===== config.mk =====
export PLATFORM = ihp-sg13g2
export DESIGN_NAME = adsr_voice_mixer
export DESIGN_NICKNAME = d
export VERILOG_FILES = /design/src/rtl/adsr_voice_mixer.sv
export SDC_FILE = /design/constraint.sdc
export NUM_CORES = 1
export LEC_CHECK = 0
export BUFFER_PORTS_ARGS = -buffer_cell sg13g2_buf_2
export CORE_ASPECT_RATIO = 0.7
export CORE_MARGIN = 22
export CORE_UTILIZATION = 60
export CTS_BUF_LIST = sg13g2_buf_8
export DETAILED_ROUTE_END_ITERATION = 8
export PLACE_DENSITY = 0.77
export SETUP_SLACK_MARGIN = 0.1
export SLEW_MARGIN = 40
export SYNTH_ARGS = -nofsm -noshare
export SYNTH_HDL_FRONTEND = slang
export SYNTH_SLANG_ARGS = --single-unit

===== constraint.sdc =====
create_clock -name clk -period 10.35 [get_ports clk]
set_input_delay 1.035 -clock clk [delete_from_list [all_inputs] [get_ports clk]]
set_output_delay 1.035 -clock clk [all_outputs]
set_load 0.1 [all_outputs]

===== src/rtl/adsr_voice_mixer.sv =====
// -----------------------------------------------------------------------------
// adsr_voice_mixer
//
// Purpose:
//   NUM_VOICES independent gated envelopes (IDLE/ATTACK/SUSTAIN/RELEASE), each
//   scaling its own unsigned voice sample. The scaled voices are summed and
//   divided by the number of active voices, so perceived amplitude stays
//   roughly constant as notes are added or dropped. Sits between note decode
//   and the DAC output byte.
//
// Ports:
//   clk           in   system clock, all state on posedge
//   reset_n       in   asynchronous active-low reset
//   voice_sample  in   packed unsigned samples, voice i at [i*SAMPLE_W +: SAMPLE_W]
//   voice_gate    in   per-voice key-held gate, synchronous to clk
//   mix_out       out  normalised mix (registered, 2 clk after gain/sample change)
//   voice_active  out  per-voice "state is not IDLE", straight from state regs
//   active_count  out  number of non-IDLE voices, stage-1 registered
// -----------------------------------------------------------------------------
module adsr_voice_mixer #(
    parameter int NUM_VOICES  = 3,
    parameter int SAMPLE_W    = 8,
    parameter int GAIN_W      = 8,
    parameter int TICK_DIV    = 625000,
    parameter int ATTACK_INC  = 8,
    parameter int RELEASE_DEC = 2
) (
    input  logic                           clk,
    input  logic                           reset_n,
    input  logic [NUM_VOICES*SAMPLE_W-1:0] voice_sample,
    input  logic [NUM_VOICES-1:0]          voice_gate,
    output logic [SAMPLE_W-1:0]            mix_out,
    output logic [NUM_VOICES-1:0]          voice_active,
    output logic [3:0]                     active_count
);

    localparam int CNT_W  = $clog2(TICK_DIV);
    localparam int PROD_W = SAMPLE_W + GAIN_W;
    localparam int SUM_W  = SAMPLE_W + 3;
    localparam int RCP_W  = 17;
    localparam int MIXP_W = SUM_W + RCP_W;

    localparam logic [GAIN_W-1:0]   GMAX     = {GAIN_W{1'b1}};
    localparam logic [SAMPLE_W-1:0] MIX_MAX  = {SAMPLE_W{1'b1}};
    localparam logic [CNT_W-1:0]    CNT_LAST = CNT_W'(TICK_DIV - 1);

    typedef enum logic [1:0] {
        ST_IDLE    = 2'd0,
        ST_ATTACK  = 2'd1,
        ST_SUSTAIN = 2'd2,
        ST_RELEASE = 2'd3
    } state_t;

    // Saturating attack step; the sum is formed 32 bits wide so it cannot wrap.
    function automatic logic [GAIN_W-1:0] f_attack_step(input logic [GAIN_W-1:0] g);
        logic [31:0] t;
        t = 32'(g) + 32'(ATTACK_INC);
        if (t >= 32'(GMAX)) begin
            return GMAX;
        end else begin
            return GAIN_W'(t);
        end
    endfunction

    // Saturating release step, floors at zero.
    function automatic logic [GAIN_W-1:0] f_release_step(input logic [GAIN_W-1:0] g);
        if (32'(g) <= 32'(RELEASE_DEC)) begin
            return {GAIN_W{1'b0}};
        end else begin
            return g - GAIN_W'(RELEASE_DEC);
        end
    endfunction

    // floor(65536/k): multiplying by this and shifting by 16 divides by k.
    function automatic logic [RCP_W-1:0] f_recip(input logic [3:0] k);
        case (k)
            4'd1:    return 17'd65536;
            4'd2:    return 17'd32768;
            4'd3:    return 17'd21845;
            4'd4:    return 17'd16384;
            4'd5:    return 17'd13107;
            4'd6:    return 17'd10922;
            4'd7:    return 17'd9362;
            4'd8:    return 17'd8192;
            default: return 17'd0;
        endcase
    endfunction

    logic [CNT_W-1:0]      r_cnt;
    logic [NUM_VOICES-1:0] r_gate_q;
    state_t                r_state  [NUM_VOICES];
    logic [GAIN_W-1:0]     r_gain   [NUM_VOICES];
    logic [SAMPLE_W-1:0]   r_scaled [NUM_VOICES];
    logic [3:0]            r_count;
    logic [SAMPLE_W-1:0]   r_mix;

    logic                  w_tick;
    logic [NUM_VOICES-1:0] w_rise;
    logic [NUM_VOICES-1:0] w_fall;
    logic [NUM_VOICES-1:0] w_active;
    logic [PROD_W-1:0]     w_prod   [NUM_VOICES];
    logic [3:0]            w_count;
    logic [SUM_W-1:0]      w_sum;
    logic [MIXP_W-1:0]     w_mix_prod;
    logic [SAMPLE_W-1:0]   w_mix_next;

    assign w_tick = (r_cnt == CNT_LAST);
    assign w_rise = voice_gate & ~r_gate_q;
    assign w_fall = ~voice_gate & r_gate_q;

    // Envelope tick prescaler: counts 0..TICK_DIV-1 and wraps.
    always_ff @(posedge clk or negedge reset_n) begin
        if (!reset_n) begin
            r_cnt <= {CNT_W{1'b0}};
        end else if (w_tick) begin
            r_cnt <= {CNT_W{1'b0}};
        end else begin
            r_cnt <= r_cnt + CNT_W'(1);
        end
    end

    // Per-voice envelope FSM and gain; gate edges win over the tick and hold gain.
    always_ff @(posedge clk or negedge reset_n) begin
        if (!reset_n) begin
            r_gate_q <= {NUM_VOICES{1'b0}};
            for (int i = 0; i < NUM_VOICES; i++) begin
                r_state[i] <= ST_IDLE;
                r_gain[i]  <= {GAIN_W{1'b0}};
            end
        end else begin
            r_gate_q <= voice_gate;
            for (int i = 0; i < NUM_VOICES; i++) begin
                if (w_rise[i]) begin
                    // Retrigger keeps the current gain so there is no click.
                    r_state[i] <= ST_ATTACK;
                end else if (w_fall[i] &&
                             (r_state[i] == ST_ATTACK || r_state[i] == ST_SUSTAIN)) begin
                    r_state[i] <= ST_RELEASE;
                end else begin
                    case (r_state[i])
                        ST_IDLE: begin
                            r_gain[i] <= {GAIN_W{1'b0}};
                        end
                        ST_ATTACK: begin
                            if (w_tick) begin
                                r_gain[i] <= f_attack_step(r_gain[i]);
                                if (f_attack_step(r_gain[i]) == GMAX) begin
                                    r_state[i] <= ST_SUSTAIN;
                                end else begin
                                    r_state[i] <= ST_ATTACK;
                                end
                            end else begin
                                r_gain[i] <= r_gain[i];
                            end
                        end
                        ST_SUSTAIN: begin
                            r_gain[i] <= GMAX;
                        end
                        ST_RELEASE: begin
                            if (w_tick) begin
                                r_gain[i] <= f_release_step(r_gain[i]);
                                if (f_release_step(r_gain[i]) == {GAIN_W{1'b0}}) begin
                                    r_state[i] <= ST_IDLE;
                                end else begin
                                    r_state[i] <= ST_RELEASE;
                                end
                            end else begin
                                r_gain[i] <= r_gain[i];
                            end
                        end
                        default: begin
                            r_state[i] <= ST_IDLE;
                            r_gain[i]  <= {GAIN_W{1'b0}};
                        end
                    endcase
                end
            end
        end
    end

    // Active flags, per-voice products and active-voice population count.
    always_comb begin
        w_count = 4'd0;
        for (int i = 0; i < NUM_VOICES; i++) begin
            w_active[i] = (r_state[i] != ST_IDLE);
            w_prod[i]   = PROD_W'(voice_sample[i*SAMPLE_W +: SAMPLE_W]) * PROD_W'(r_gain[i]);
            w_count     = w_count + {3'd0, w_active[i]};
        end
    end

    // Stage 1: scaled voices (product >> GAIN_W, truncating) and active count.
    always_ff @(posedge clk or negedge reset_n) begin
        if (!reset_n) begin
            r_count <= 4'd0;
            for (int i = 0; i < NUM_VOICES; i++) begin
                r_scaled[i] <= {SAMPLE_W{1'b0}};
            end
        end else begin
            r_count <= w_count;
            for (int i = 0; i < NUM_VOICES; i++) begin
                r_scaled[i] <= SAMPLE_W'(w_prod[i] >> GAIN_W);
            end
        end
    end

    // Sum of stage-1 voices, divided by the stage-1 active count and clamped.
    always_comb begin
        w_sum = {SUM_W{1'b0}};
        for (int i = 0; i < NUM_VOICES; i++) begin
            w_sum = w_sum + SUM_W'(r_scaled[i]);
        end
        w_mix_prod = MIXP_W'(w_sum) * MIXP_W'(f_recip(r_count));
        if (r_count == 4'd0) begin
            w_mix_next = {SAMPLE_W{1'b0}};
        end else if ((w_mix_prod >> 16) > MIXP_W'(MIX_MAX)) begin
            w_mix_next = MIX_MAX;
        end else begin
            w_mix_next = SAMPLE_W'(w_mix_prod >> 16);
        end
    end

    // Stage 2: registered mix output.
    always_ff @(posedge clk or negedge reset_n) begin
        if (!reset_n) begin
            r_mix <= {SAMPLE_W{1'b0}};
        end else begin
            r_mix <= w_mix_next;
        end
    end

    assign mix_out      = r_mix;
    assign voice_active = w_active;
    assign active_count = r_count;

endmodule


# --- Word-level counts from Yosys, hierarchy flattened ---
# Memory sizes are Yosys's and may differ from the RTL's.
# Index checks and enable logic that the tools add are counted.
classes:
  add_sub_neg: 11
  n_mul: 4
  n_lt_le_gt_ge: 7
  n_eq_ne: 25
  muxes: 57
  bitwise: 10
  n_reduce_logical: 25
ops:
  columns: ["op", "n"]
  rows:
  - ["2-to-1 mux 8 bit", 32]
  - ["one-hot mux 8 bit (4 select lines)", 3]
  - ["multiplier 8 x 8 -> 16 bit", 3]
  - ["2-to-1 mux 2 bit", 18]
  - ["adder 8 x 4 -> 9 bit (second input constant)", 3]
  - [">= comparator 9 x 8 -> 1 bit (second input constant)", 3]
  - ["multiplier 10 x 17 -> 27 bit", 1]
  - ["== test 8 bit (second input constant)", 3]
  - ["less-or-equal comparator 8 x 2 -> 1 bit (second input constant)", 3]
  - ["logical NOT 8 bit", 3]
  - ["subtractor 8 x 2 -> 8 bit (second input constant)", 3]
  - ["adder 20 x 1 -> 20 bit (second input constant)", 1]
  - ["== test 20 bit (second input constant)", 1]
  - ["2-to-1 mux 20 bit", 1]
  - ["== test 2 bit (second input constant)", 6]
  - ["inequality test 2 bit (second input constant)", 6]
  - ["inequality test 4 x 3 -> 1 bit (second input constant)", 3]
  - ["inequality test 4 bit (second input constant)", 3]
  - ["one-hot mux 2 bit (2 select lines)", 3]
  - ["AND reduction 4 bit", 3]
  - ["nonzero test 4 bit", 3]
  - ["greater-than comparator 11 x 8 -> 1 bit (second input constant)", 1]
  - ["adder 9 x 8 -> 10 bit", 1]
  - ["adder 8 x 8 -> 9 bit", 1]
  - ["12 further kinds", 31]
word_totals:
  reg_bits: 88
  romBits: 272
  input_bits: 29
  out_inout_bits: 15
  wordCells: 153
  n_memories: 1
mem_list:
  columns: ["memory", "words", "word_bits", "rd", "rd_ports_with_merged_regs", "wr", "line_no", "text"]
  rows:
  - ["(name not given)", 16, 17, 1, 0, 0, "76", "case (k)"]

# --- Longest topological paths before layout ---
# Gate-level depths: netlist (run 1).
logic_depth:
  ltp_word: 13
  depth_mapped: 30
  depth_no_buf: 16

# --- Worst setup path after synthesis (run 1) ---
# Ideal clock, no wire load.
synth_timing:
  path_type: "in2reg"
  start: "input voice_sample[10]"
  end: "register r_scaled[14] (netlist bit)"
  setup_ns: 0.127
  t_arrival_ns: 3.483
  required_ns: 10.223
  setup_slack_ns: 6.740
  stages: 22
  path_buffers: 6
  path_cell_list: "buf_1 a22oi_1 o21ai_1 buf_1 xnor2_1 nor3_1 or3_1 buf_1 and4_1 buf_1 o21ai_1 a221oi_1 buf_1 a21o_1 and2_1 buf_1 a221oi_1 a21o_1 o21ai_1 a221oi_1 o21ai_1 xnor2_1"
synth_rtl:
  columns: ["element", "line_no", "text"]
  rows:
  - ["start, declared", "30", "input logic [NUM_VOICES*SAMPLE_W-1:0] voice_sample,"]
  - ["end signal, assigned by index", "196", "r_scaled[i] <= {SAMPLE_W{1'b0}};"]
  - ["end signal, assigned by index", "201", "r_scaled[i] <= SAMPLE_W'(w_prod[i] >> GAIN_W);"]
  - ["end, declared", "93", "logic [SAMPLE_W-1:0] r_scaled [NUM_VOICES];"]

# --- Final worst setup path (run 1) ---
layout_timing:
  start: "register r_scaled[8] (netlist bit)"
  end: "register r_mix[6], in the netlist mix_out[6]"
layout_between:
  elab_chain_cells: 6
layout_rtl:
  columns: ["element", "line_no", "text"]
  rows:
  - ["adder 8 x 8 -> 9 bit *", "210", "w_sum = w_sum + SUM_W'(r_scaled[i]);"]
  - ["adder 9 x 8 -> 10 bit *", "210", null]
  - ["multiplier 10 x 17 -> 27 bit *", "212", "w_mix_prod = MIXP_W'(w_sum) * MIXP_W'(f_recip(r_count));"]
  - ["greater-than comparator 11 x 8 -> 1 bit", "215", "end else if ((w_mix_prod >> 16) > MIXP_W'(MIX_MAX)) begin"]
  - ["2-to-1 mux 8 bit *", "215", null]
  - ["2-to-1 mux 8 bit *", "213", "if (r_count == 4'd0) begin"]
  - ["named net w_mix_next[6]", "105", "logic [SAMPLE_W-1:0] w_mix_next;"]
  - ["end signal, assigned", "225", "r_mix <= {SAMPLE_W{1'b0}};"]
  - ["end signal, assigned", "227", "r_mix <= w_mix_next;"]
  - ["end, declared", "95", "logic [SAMPLE_W-1:0] r_mix;"]
# The timed path passes the listed nets; every way through them passes the cells marked *.
# A chain may end at the register's enable or synchronous reset.

==> run_results.csv, run 1 <==
group,metric,value,unit
status,status,"finished with violations",
status,violations,"max-fanout violations",
timing,rsz0062_at_grt,"no",
power,p_seq_share,19.4,%
route,drc_errors,0,
global_routing,grt_max_degree,17,
power,power.density,130,mW/mm2
clock_tree,cts_hold_repair.buffers,0,
timing,tns,0,ns
critical_path,crit_type,"register to register",
clock_tree,cts_resized,0,
layout,area_growth_syn_to_layout,-2.09,%
critical_path,start_kind,"register",
layout,final_cell_area,0.0251,mm2
layout,final_layout_size_suffix_gt1_share,3.17,%
clock_tree,clk_path_buf_depth,2,
die,ios,44,
route,routedWlPerCell,21.3,um
placement,dp_hpwl,38.4,mm
layout,nNetsFinal,2229,
timing,drv_fanout,1,
route,drt-initial-drc-count,717,
power,swShare,48.9,%
global_routing,grt_pass1_vias,13832,
critical_path,crit_family,"compound AO/OA/AOI/OAI gates",
logic_synthesis,yosysUniqueCellTypes,36,
die,die_h,217,um
global_routing,grt_pass1_wl,77.6,mm
global_routing,antenna_found_initial,0,
layout,final_core_util,59.7,%
power,power,3.27,mW
critical_path,required,10.47,ns
timing,setup_violations,0,
placement,placed_area,0.0246,mm2
power,power_switching,1.60,mW
layout,final_cells,2207,
placement,gp_congestion,0.494,
clock_tree,insertion_delay,0.24,ns
global_routing,grt_usage,9.59,%
timing,min_period_over_period,38.8,%
clock_tree,path_clk_slew,0.03,ns
power,p_comb_share,74.0,%
route,firstDrtPassIters,5,
logic_synthesis,synth_seq_cells,87,
logic_synthesis,netlist_area,0.0256,mm2
die,rows,45,
timing,fin_crit,4.02,ns
critical_path,crit_start,"r_scaled[8]",
timing,drv_slew,0,
die,num_tap_cells,0,
timing,fmax,0.249,GHz
placement,dp.cells,2181,
critical_path,rr_startpoint,"r_scaled[8]",
timing,finClkSkew,0.00627,ns
worst_hold_path,hp-start,"r_cnt[2]",
die,die_w,291,um
critical_path,path_cells,"o21ai_1, nand4_1, nand3_1, a21o_2, a21o_2, buf_1, nand2_1, a21oi_2, buf_1, mux2_1, xnor2_1, xnor2_1, xnor2_1, or2_1, a221oi_1, a221oi_1, or3_1, mux2_1",
die,dieArea,0.0631,mm2
timing,slew_headroom,72.9,%
run,max-cap-violations,0,
clock_tree,cts_setup_buffers,0,
critical_path,crit_buf_inv,2,
critical_path,worst_setup_path_end_kind,"register",
placement,numPortBuffers,41,
clock_tree,cts_buffers,17,
route,avgViaCountPerCell,6.57,
die,coreArea,0.0420,mm2
clock_tree,htreeDepth,4,
logic_synthesis,ys_seq_area_share,16.6,%
power,power.leakage,1150,nW
critical_path,max_stage_delay,0.39,ns
clock_tree,cts_tree,"built",
logic_synthesis,syn_area_per_cell,11.2,um2
power,clock_power_share,6.6,%
power,p_int,1.67,mW
logic_synthesis,syn_inst,2276,
clock_tree,clock_tree.root_cell,"buf_8",
layout,antenna_cells,0,
global_routing,gr-total-overflow,0,
route,ant_nets,0,
layout,n_fill_cell,2422,
timing,worstMarginPinSlew,0.680,ns
critical_path,slowest_stage,"a221oi_1",
critical_path,worstPathMaxFanout,8,
critical_path,crit_top_cell,"xnor2_1",
power,vdd_drop_max,0.00547,V
logic_synthesis,ys_warn_count,1,
route,vias,14490,
worst_hold_path,min_path_type,"register to register",
timing,finalHoldViolCount,0,
critical_path,cp.arrival,4.14,ns
die,start_util,61.0,%
route,wirelength,47.0,mm
clock_tree,numClockSinks,87,
## path summary, 6_finish.rpt
| check | slack [ns] | cells after the start | to |
|---|---|---|---|
| max in group asynchronous | 8.20 | 6 | r_scaled[1] |
| worst min register to register | 0.28 | 1 | r_cnt[2] |
| worst max register to register | 6.33 | 18 | mix_out[6] |
| min in group asynchronous | 1.02 | 1 | r_gain[16] |
| worst max-delay path | 6.33 | 18 | mix_out[6] |
| worst min-delay path | 0.28 | 1 | r_cnt[2] |
## Yosys cell counts, drive strengths merged
cell    instances  share of area [%]
a22oi          56                2.4
o21ai         250                8.9
and4            6               0.34
nand2         343                9.7
dfrbpq         87                 17
nand4          31                1.3
or2            60                2.1
nand3b         16               0.79
nor3           39                1.4
tielo           1              0.028
and3           17               0.84
nor4           27                1.2
inv            90                1.9
a21o           58                2.9
a21oi         141                5.1
a221oi         51                2.9
and2           76                2.7
mux2           20                1.4
nor2b          36                1.3
or3            17               0.84
or4             5               0.28
xnor2         227                 13
nor2          174                5.0
xor2           81                4.6
buf           262                8.9
nand3          60                2.1
nand2b         45                1.6
## worst register-to-register path, stage by stage, from the launching register on
cell      delay [ns]
dfrbpq_1        0.24
o21ai_1         0.23
nand4_1         0.29
nand3_1         0.16
a21o_2          0.17
a21o_2          0.14
buf_1           0.17
nand2_1         0.22
a21oi_2         0.13
buf_1           0.19
mux2_1          0.25
xnor2_1         0.17
xnor2_1         0.19
xnor2_1         0.18
or2_1           0.16
a221oi_1        0.39
a221oi_1        0.26
or3_1           0.22
mux2_1          0.14
## flip-flops by register name, indices dropped and copies added (netlist names)
register      count
r_gain           24
r_scaled         24
r_cnt            20
mix_out           8
r_state           6
r_gate_q          3
active_count      2
## per-stage QoR
stage          worst slack, ns  hold slack [ns]
6_report                  6.33            0.281
5_1_grt                   6.00            0.293
4_1_cts                   6.44            0.285
3_5_place_dp              6.32            0.275
3_3_place_gp              6.46            0.267
2_1_floorplan             6.74            0.257
## kinds of logic (layout without fill, tap and decap cells)
logic type / after synthesis / in the layout / synth area share (%)
AOI/OAI and AO/OA: 556 / 556 / 22.1
other: 1 / 2 / 0.0283
xor gates and xnor gates: 308 / 308 / 17.5
and+or+nand+nor: 952 / 952 / 31.6
buffers and inverters: 352 / 282 / 10.8
muxes: 20 / 20 / 1.42
DFF: 87 / 87 / 16.6
## power by group through the flow
stage | clock network, mW | registers, mW | logic, mW
6_report | 0.215 | 0.634 | 2.42
2_1_floorplan | 0 | 0.642 | 2.18
3_5_place_dp | 0 | 0.638 | 2.36
4_1_cts | 0.220 | 0.634 | 2.37
3_3_place_gp | 0 | 0.636 | 2.29
5_1_grt | 0.233 | 0.641 | 2.67
## cell usage in the layout, fill, tap and decap left out, types with 76 or more instances in the layout
master    count
nand2_1     342
dfrbpq_1     87
inv_1        99
a21oi_1     137
buf_1       125
xnor2_1     227
xor2_1       81
and2_1       76
o21ai_1     250
nor2_1      172
## layout make-up
cell class	count	area [um2]	area share (%)
inverters	90	490	1.95
clock buffers	17	401	1.60
clock inverters	9	49.0	0.195
tie cells	2	14.5	0.0579
multi-input cells	1836	18600	74.1
flip-flops and latches	87	4260	17.0
repair buffers	166	1280	5.10
## routing by layer
layer | global-route usage [%] | vias to the layer above | routed length (um)
Metal1 | - | 7473 | -
Metal3 | 16.4 | 462 | 22000
Metal2 | 22.4 | 6543 | 23000
Metal4 | 0.143 | 12 | 1960
Metal5 | 0 | - | 45
(Power assumes the default switching activity.)
==> run 2, diff against run 1 <==
--- a/config.mk
+++ b/config.mk
@@ -11,7 +11,7 @@
 export CORE_UTILIZATION = 60
 export CTS_BUF_LIST = sg13g2_buf_8
 export DETAILED_ROUTE_END_ITERATION = 8
-export PLACE_DENSITY = 0.77
+export PLACE_DENSITY = 0.8
 export SETUP_SLACK_MARGIN = 0.1
 export SLEW_MARGIN = 40
 export SYNTH_ARGS = -nofsm -noshare
==> constraint.sdc (replaced) <==
create_clock -name clk -period 3.2 [get_ports clk]
set_input_delay 0.32 -clock clk [delete_from_list [all_inputs] [get_ports clk]]
set_output_delay 0.32 -clock clk [all_outputs]
set_load 0.1 [all_outputs]
==> run 2 against run 1 <==
The run still ends with max-fanout violations unresolved. Sequential power rose to 3.3 times the previous value. Sequential share of layout area fell by 0.73 points. Combinational power grew to 4.0 times the previous value. Non-clock buffer count grew 133. Clock skew is 0.0012 ns higher. Via count up 5.7%. Final cell count is 6.0% higher. Total power grew to 3.8 times the previous value. Worst hold slack worse by 0.090 ns. Register-to-register slack got worse by 6.3 ns. Largest power group unchanged. First-iteration DRC count rose by 59%. Critical path depth stayed put.
==> run_results.csv, run 2 (synthesis results as in run 1) <==
group,metric,value,unit
critical_path,crit_start,"r_scaled[21]",
global_routing,antenna_found_initial,0,
clock_tree,htreeDepth,4,
clock_tree,insertion_delay,0.24,ns
layout,multi_input_area,0.0187,mm2
route,routedWlPerCell,21.8,um
die,ios,44,
power,swShare,47.4,%
die,dieArea,0.0631,mm2
timing,drv_slew,0,
placement,dp_hpwl,40.5,mm
global_routing,grt_pass1_wl,81.9,mm
timing,drv_fanout,1,
power,p_comb_share,77.7,%
timing,fmax,0.317,GHz
layout,final_common_cell,"nand2_1",
route,avgViaCountPerCell,6.54,
placement,pre_cts_ws,-0.00308,ns
timing,min_period_over_period,98.7,%
timing,setup_violations,0,
layout,final_cell_mix,"337 x nand2_1, 250 x o21ai_1, 227 x xnor2_1",
clock_tree,numClockSinks,87,
placement,gp_congestion,0.503,
layout,seq_area,0.00429,mm2
timing,setup_slack,0.0419,ns
power,clock_power_share,5.6,%
layout,largestRegisters,"r_gain: 24 flops, r_scaled: 24 flops, r_cnt: 20 flops",
status,status,"finished with violations",
route,firstDrtPassIters,5,
global_routing,grt_usage,10.1,%
die,die_h,217,um
layout,n_fill_cell,2287,
layout,nNetsFinal,2362,
layout,final_cells,2340,
run,max-cap-violations,0,
route,drc_errors,0,
power,vdd_drop_max,0.0303,V
clock_tree,cts_tree,"built",
route,drt-initial-drc-count,1142,
die,start_util,61.0,%
clock_tree,clock_tree.root_cell,"buf_8",
critical_path,rr_startpoint,"r_scaled[21]",
critical_path,crit_type,"register to register",
clock_tree,path_clk_slew,0.04,ns
power,power.leakage,1100,nW
timing,fin_crit,3.16,ns
power,power_switching,5.93,mW
critical_path,r2r_cells,18,
power,power.density,474,mW/mm2
critical_path,worst_setup_path_end_kind,"register",
status,violations,"max-fanout violations",
layout,final_core_util,62.8,%
worst_hold_path,min_path_type,"input port to register",
route,wirelength,51.0,mm
timing,rsz0062_at_grt,"yes",
clock_tree,cts_hold_repair.buffers,0,
route,vias,15311,
layout,final_layout_size_suffix_gt1_share,6.79,%
power,p_seq_share,16.7,%
layout,antenna_cells,0,
timing,finClkSkew,0.00750,ns
placement,numPortBuffers,41,
layout,area_growth_syn_to_layout,2.96,%
die,die_w,291,um
clock_tree,clk_path_buf_depth,2,
timing,worstMarginPinSlew,0.495,ns
power,p_int,6.56,mW
route,ant_nets,0,
worst_hold_path,hp-start,"voice_gate[0]",
critical_path,required,3.32,ns
die,coreArea,0.0420,mm2
worst_hold_path,hold_depth,1,
placement,dp.cells,2220,
global_routing,grt_max_degree,17,
critical_path,worstPathMaxFanout,7,
clock_tree,cts_buffers,17,
die,num_tap_cells,0,
timing,slew_headroom,80.2,%
global_routing,grt_pass1_vias,14262,
die,rows,45,
critical_path,start_kind,"register",
timing,finalHoldViolCount,0,
critical_path,cp.arrival,3.28,ns
global_routing,gr-total-overflow,0,
==> run 2: per-stage QoR <==
step	power (mW)	setup TNS, ns	hold WS, ns	area, um2
floorplan	9.16	-0.00748	0.257	25700
global placement	9.72	0	0.268	24900
detailed placement	10.0	-0.00439	0.276	24900
CTS	11.1	0	0.164	25600
global route	13.4	-0.672	0.162	26400
finish	12.5	0	0.191	26400
==> run 2: worst paths after layout <==
path	endpoint	slack [ns]
max in group asynchronous	r_gain[2]	2.00
worst max register to register	mix_out[6]	0.04
min in group asynchronous	r_gain[17]	0.31
worst min register to register	r_cnt[2]	0.28
worst min-delay path	r_gate_q[0]	0.19
worst max-delay path	mix_out[6]	0.04
==> run 2: layer usage <==
| layer | vias up | track usage, % | wire length [um] |
|---|---|---|---|
| Metal3 | 680 | 16.3 | 22400 |
| Metal2 | 6859 | 24.7 | 25400 |
| Metal5 | - | 0 | 75 |
| Metal1 | 7760 | - | - |
| Metal4 | 12 | 0.177 | 3080 |
==> run 2: power by group through the flow <==
stage,Clock (mW),Sequential [mW],Combinational [mW]
after detailed placement,0,2.08,7.95
after floorplan,0,2.08,7.08
final,0.699,2.08,9.71
after global routing,0.745,2.10,10.6
after global placement,0,2.07,7.65
after CTS,0.705,2.06,8.33
==> run 2: cell type report <==
class                           instances  share of cell area, %
Timing Repair Buffer                  299                   9.07
Sequential cell                        87                   16.3
Clock buffer                           17                   1.52
Clock inverter                          9                  0.186
Tie cell                                2                 0.0551
Inverter                               90                   1.86
Multi-Input combinational cell       1836                   71.0
==> run 2: worst max-delay path, cell delays in order, from the launching register on <==
cell,delay [ns]
dfrbpq_1,0.29
buf_1,0.16
xnor2_1,0.12
xnor2_1,0.16
xnor2_1,0.19
buf_1,0.13
xor2_1,0.16
nand3_1,0.14
buf_1,0.12
and2_2,0.14
buf_1,0.10
xnor2_1,0.16
o21ai_1,0.14
or2_1,0.11
xor2_1,0.19
a221oi_1,0.17
a221oi_1,0.24
or3_1,0.16
mux2_1,0.17
==> run 2: what timing repair did <==
action | in CTS | in global routing
endpoints found under the setup margin | 7 | 21
gates resized for setup | 15 | 57
pin swaps | 21 | 71
cloned | 0 | 0
setup buffers | 18 | 76
endpoints found under the hold margin | 0 | 0
==> run 3, diff against run 2 <==
--- a/config.mk
+++ b/config.mk
@@ -11,7 +11,7 @@
 export CORE_UTILIZATION = 60
 export CTS_BUF_LIST = sg13g2_buf_8
 export DETAILED_ROUTE_END_ITERATION = 8
-export PLACE_DENSITY = 0.8
+export PLACE_DENSITY_LB_ADDON = 0.3
 export SETUP_SLACK_MARGIN = 0.1
 export SLEW_MARGIN = 40
 export SYNTH_ARGS = -nofsm -noshare
==> run 3 against run 2 <==
The flow still finishes with violations (max-fanout violations). Sequential power barely moved. Largest cell class unchanged. Wire length fell by 2.6%. Count of clock-buffer cells in the layout did not move. Die area did not move. Design area fell by 1.2%. Core utilization fell by 0.75 points. Clock power barely moved. Non-clock buffer count fell by 31. Sequential cell count did not move.
==> run_results.csv, run 3 (synthesis results as in run 1) <==
group,metric,value,unit
route,dr_wl_metal4,2.31,mm
global_routing,antenna_found_initial,0,
placement,pre_cts_ws,0.0615,ns
power,power.leakage,1110,nW
status,status,"finished with violations",
timing,setup_violations,0,
worst_hold_path,hold_depth,1,
global_routing,grt_max_degree,17,
timing,fmax,0.322,GHz
timing,drv_slew,0,
die,die_w,291,um
critical_path,crit_type,"register to register",
die,start_util,61.0,%
layout,multi_input_area,0.0187,mm2
clock_tree,clk_path_buf_depth,2,
clock_tree,numClockSinks,87,
layout,final_layout_size_suffix_gt1_share,5.67,%
route,drc_errors,0,
clock_tree,htreeDepth,4,
power,power.density,455,mW/mm2
timing,min_period_over_period,97.0,%
clock_tree,cts_tree,"built",
status,violations,"max-fanout violations",
placement,dp_hpwl,39.6,mm
critical_path,cp.depth,17,
die,die_h,217,um
timing,tns,0,ns
timing,setup_slack,0.0968,ns
global_routing,grt_usage,9.94,%
global_routing,grt_pass1_wl,80.6,mm
layout,antenna_cells,0,
layout,area_growth_syn_to_layout,1.73,%
route,ant_nets,0,
critical_path,start_kind,"register",
die,ios,44,
critical_path,path_cells,"xnor2_1, xnor2_1, nand3_1, a21o_2, a21o_2, buf_1, a21oi_2, a21o_2, a221oi_1, nor4_2, xor2_1, a22oi_1, or2_1, a221oi_1, a221oi_1, or3_1, mux2_1",
route,firstDrtPassIters,5,
route,wirelength,49.6,mm
layout,largestRegisters,"r_gain: 24 flops, r_scaled: 24 flops, r_cnt: 20 flops",
power,vdd_drop_max,0.0130,V
route,routedWlPerCell,21.5,um
clock_tree,path_clk_slew,0.03,ns
die,num_tap_cells,0,
layout,n_fill_cell,2331,
layout,nNetsFinal,2331,
global_routing,gr-total-overflow,0,
timing,slew_headroom,80.0,%
critical_path,cp.arrival,3.22,ns
critical_path,required,3.32,ns
layout,final_cell_mix,"339 x nand2_1, 250 x o21ai_1, 227 x xnor2_1",
critical_path,crit_family,"compound AO/OA/AOI/OAI gates",
critical_path,max_stage_delay,0.24,ns
layout,final_common_cell,"nand2_1",
placement,gp_congestion,0.491,
critical_path,worst_setup_path_end_kind,"register",
clock_tree,insertion_delay,0.24,ns
global_routing,grt_pass1_vias,14100,
timing,finalHoldViolCount,0,
run,max-cap-violations,0,
critical_path,crit_buf_inv,1,
die,dieArea,0.0631,mm2
route,dr_wl_metal3,22.7,mm
worst_hold_path,min_path_type,"input port to register",
placement,numPortBuffers,41,
critical_path,slowest_stage,"dfrbpq_1",
die,rows,45,
route,wl_metal2,24.6,mm
route,avgViaCountPerCell,6.51,
timing,finClkSkew,0.00698,ns
clock_tree,cts_buffers,17,
timing,fin_crit,3.10,ns
die,coreArea,0.0420,mm2
route,vias,15035,
route,drt-initial-drc-count,832,
clock_tree,cts_hold_repair.buffers,0,
critical_path,worstPathMaxFanout,7,
layout,seq_area,0.00427,mm2
timing,rsz0062_at_grt,"yes",
timing,worstMarginPinSlew,0.501,ns
clock_tree,clock_tree.root_cell,"buf_8",
critical_path,r2r_cells,17,
timing,drv_fanout,1,
[run 3: cell types whose count changed in the layout (fill, tap and decap cells not counted), sizes merged]
cell  before  now
buf      316  285
[run 3: final timing paths]
check,start,to,slack (ns)
max,r_scaled[10],mix_out[6],0.1
min,voice_gate[0],r_gate_q[0],0.19
max reg2reg,r_scaled[10],mix_out[6],0.1
min reg2reg,r_cnt[2],r_cnt[2],0.28
max in group asynchronous,reset_n,r_gain[2],2.08
min in group asynchronous,reset_n,r_gain[16],0.37
[run 3: repair_timing]
action	4_1_cts	5_1_grt
endpoints found under the setup margin	5	21
pin swaps	7	51
resized for setup	7	43
setup buffers	5	54
[run 3: layer usage]
| layer | part of all wire [%] | track usage (%) | vias to the layer above |
|---|---|---|---|
| Metal3 | 46 | 16.4 | 507 |
| Metal5 | 0.064 | 0 | - |
| Metal2 | 50 | 24.0 | 6830 |
| Metal1 | - | - | 7690 |
| Metal4 | 4.7 | 0.136 | 8 |
[run 3: where the power goes]
group	switching (mW)	internal [mW]	total, mW
Sequential	0.153	1.90	2.05
Clock	0.306	0.396	0.702
Combinational	5.15	3.94	9.09
[run 3: layout make-up]
| cell class | count | area share (%) |
|---|---|---|
| Clock buffer | 17 | 1.54 |
| Clock inverter | 9 | 0.188 |
| Inverter | 90 | 1.88 |
| Multi-Input combinational cell | 1836 | 71.8 |
| Sequential cell | 87 | 16.4 |
| Tie cell | 2 | 0.0557 |
| Timing Repair Buffer | 268 | 8.16 |
[run 3: per-stage QoR]
stage	std cells	area [um2]	power, mW	hold slack, ns	utilization [%]
detailed placement	2224	25000	9.93	0.276	59.5
global route	2309	26000	12.8	0.146	62.1
global placement	2224	25000	9.66	0.269	59.5
CTS	2255	25500	10.8	0.151	60.7
floorplan	2277	25700	9.16	0.257	-
finish	2309	26000	11.8	0.186	62.1
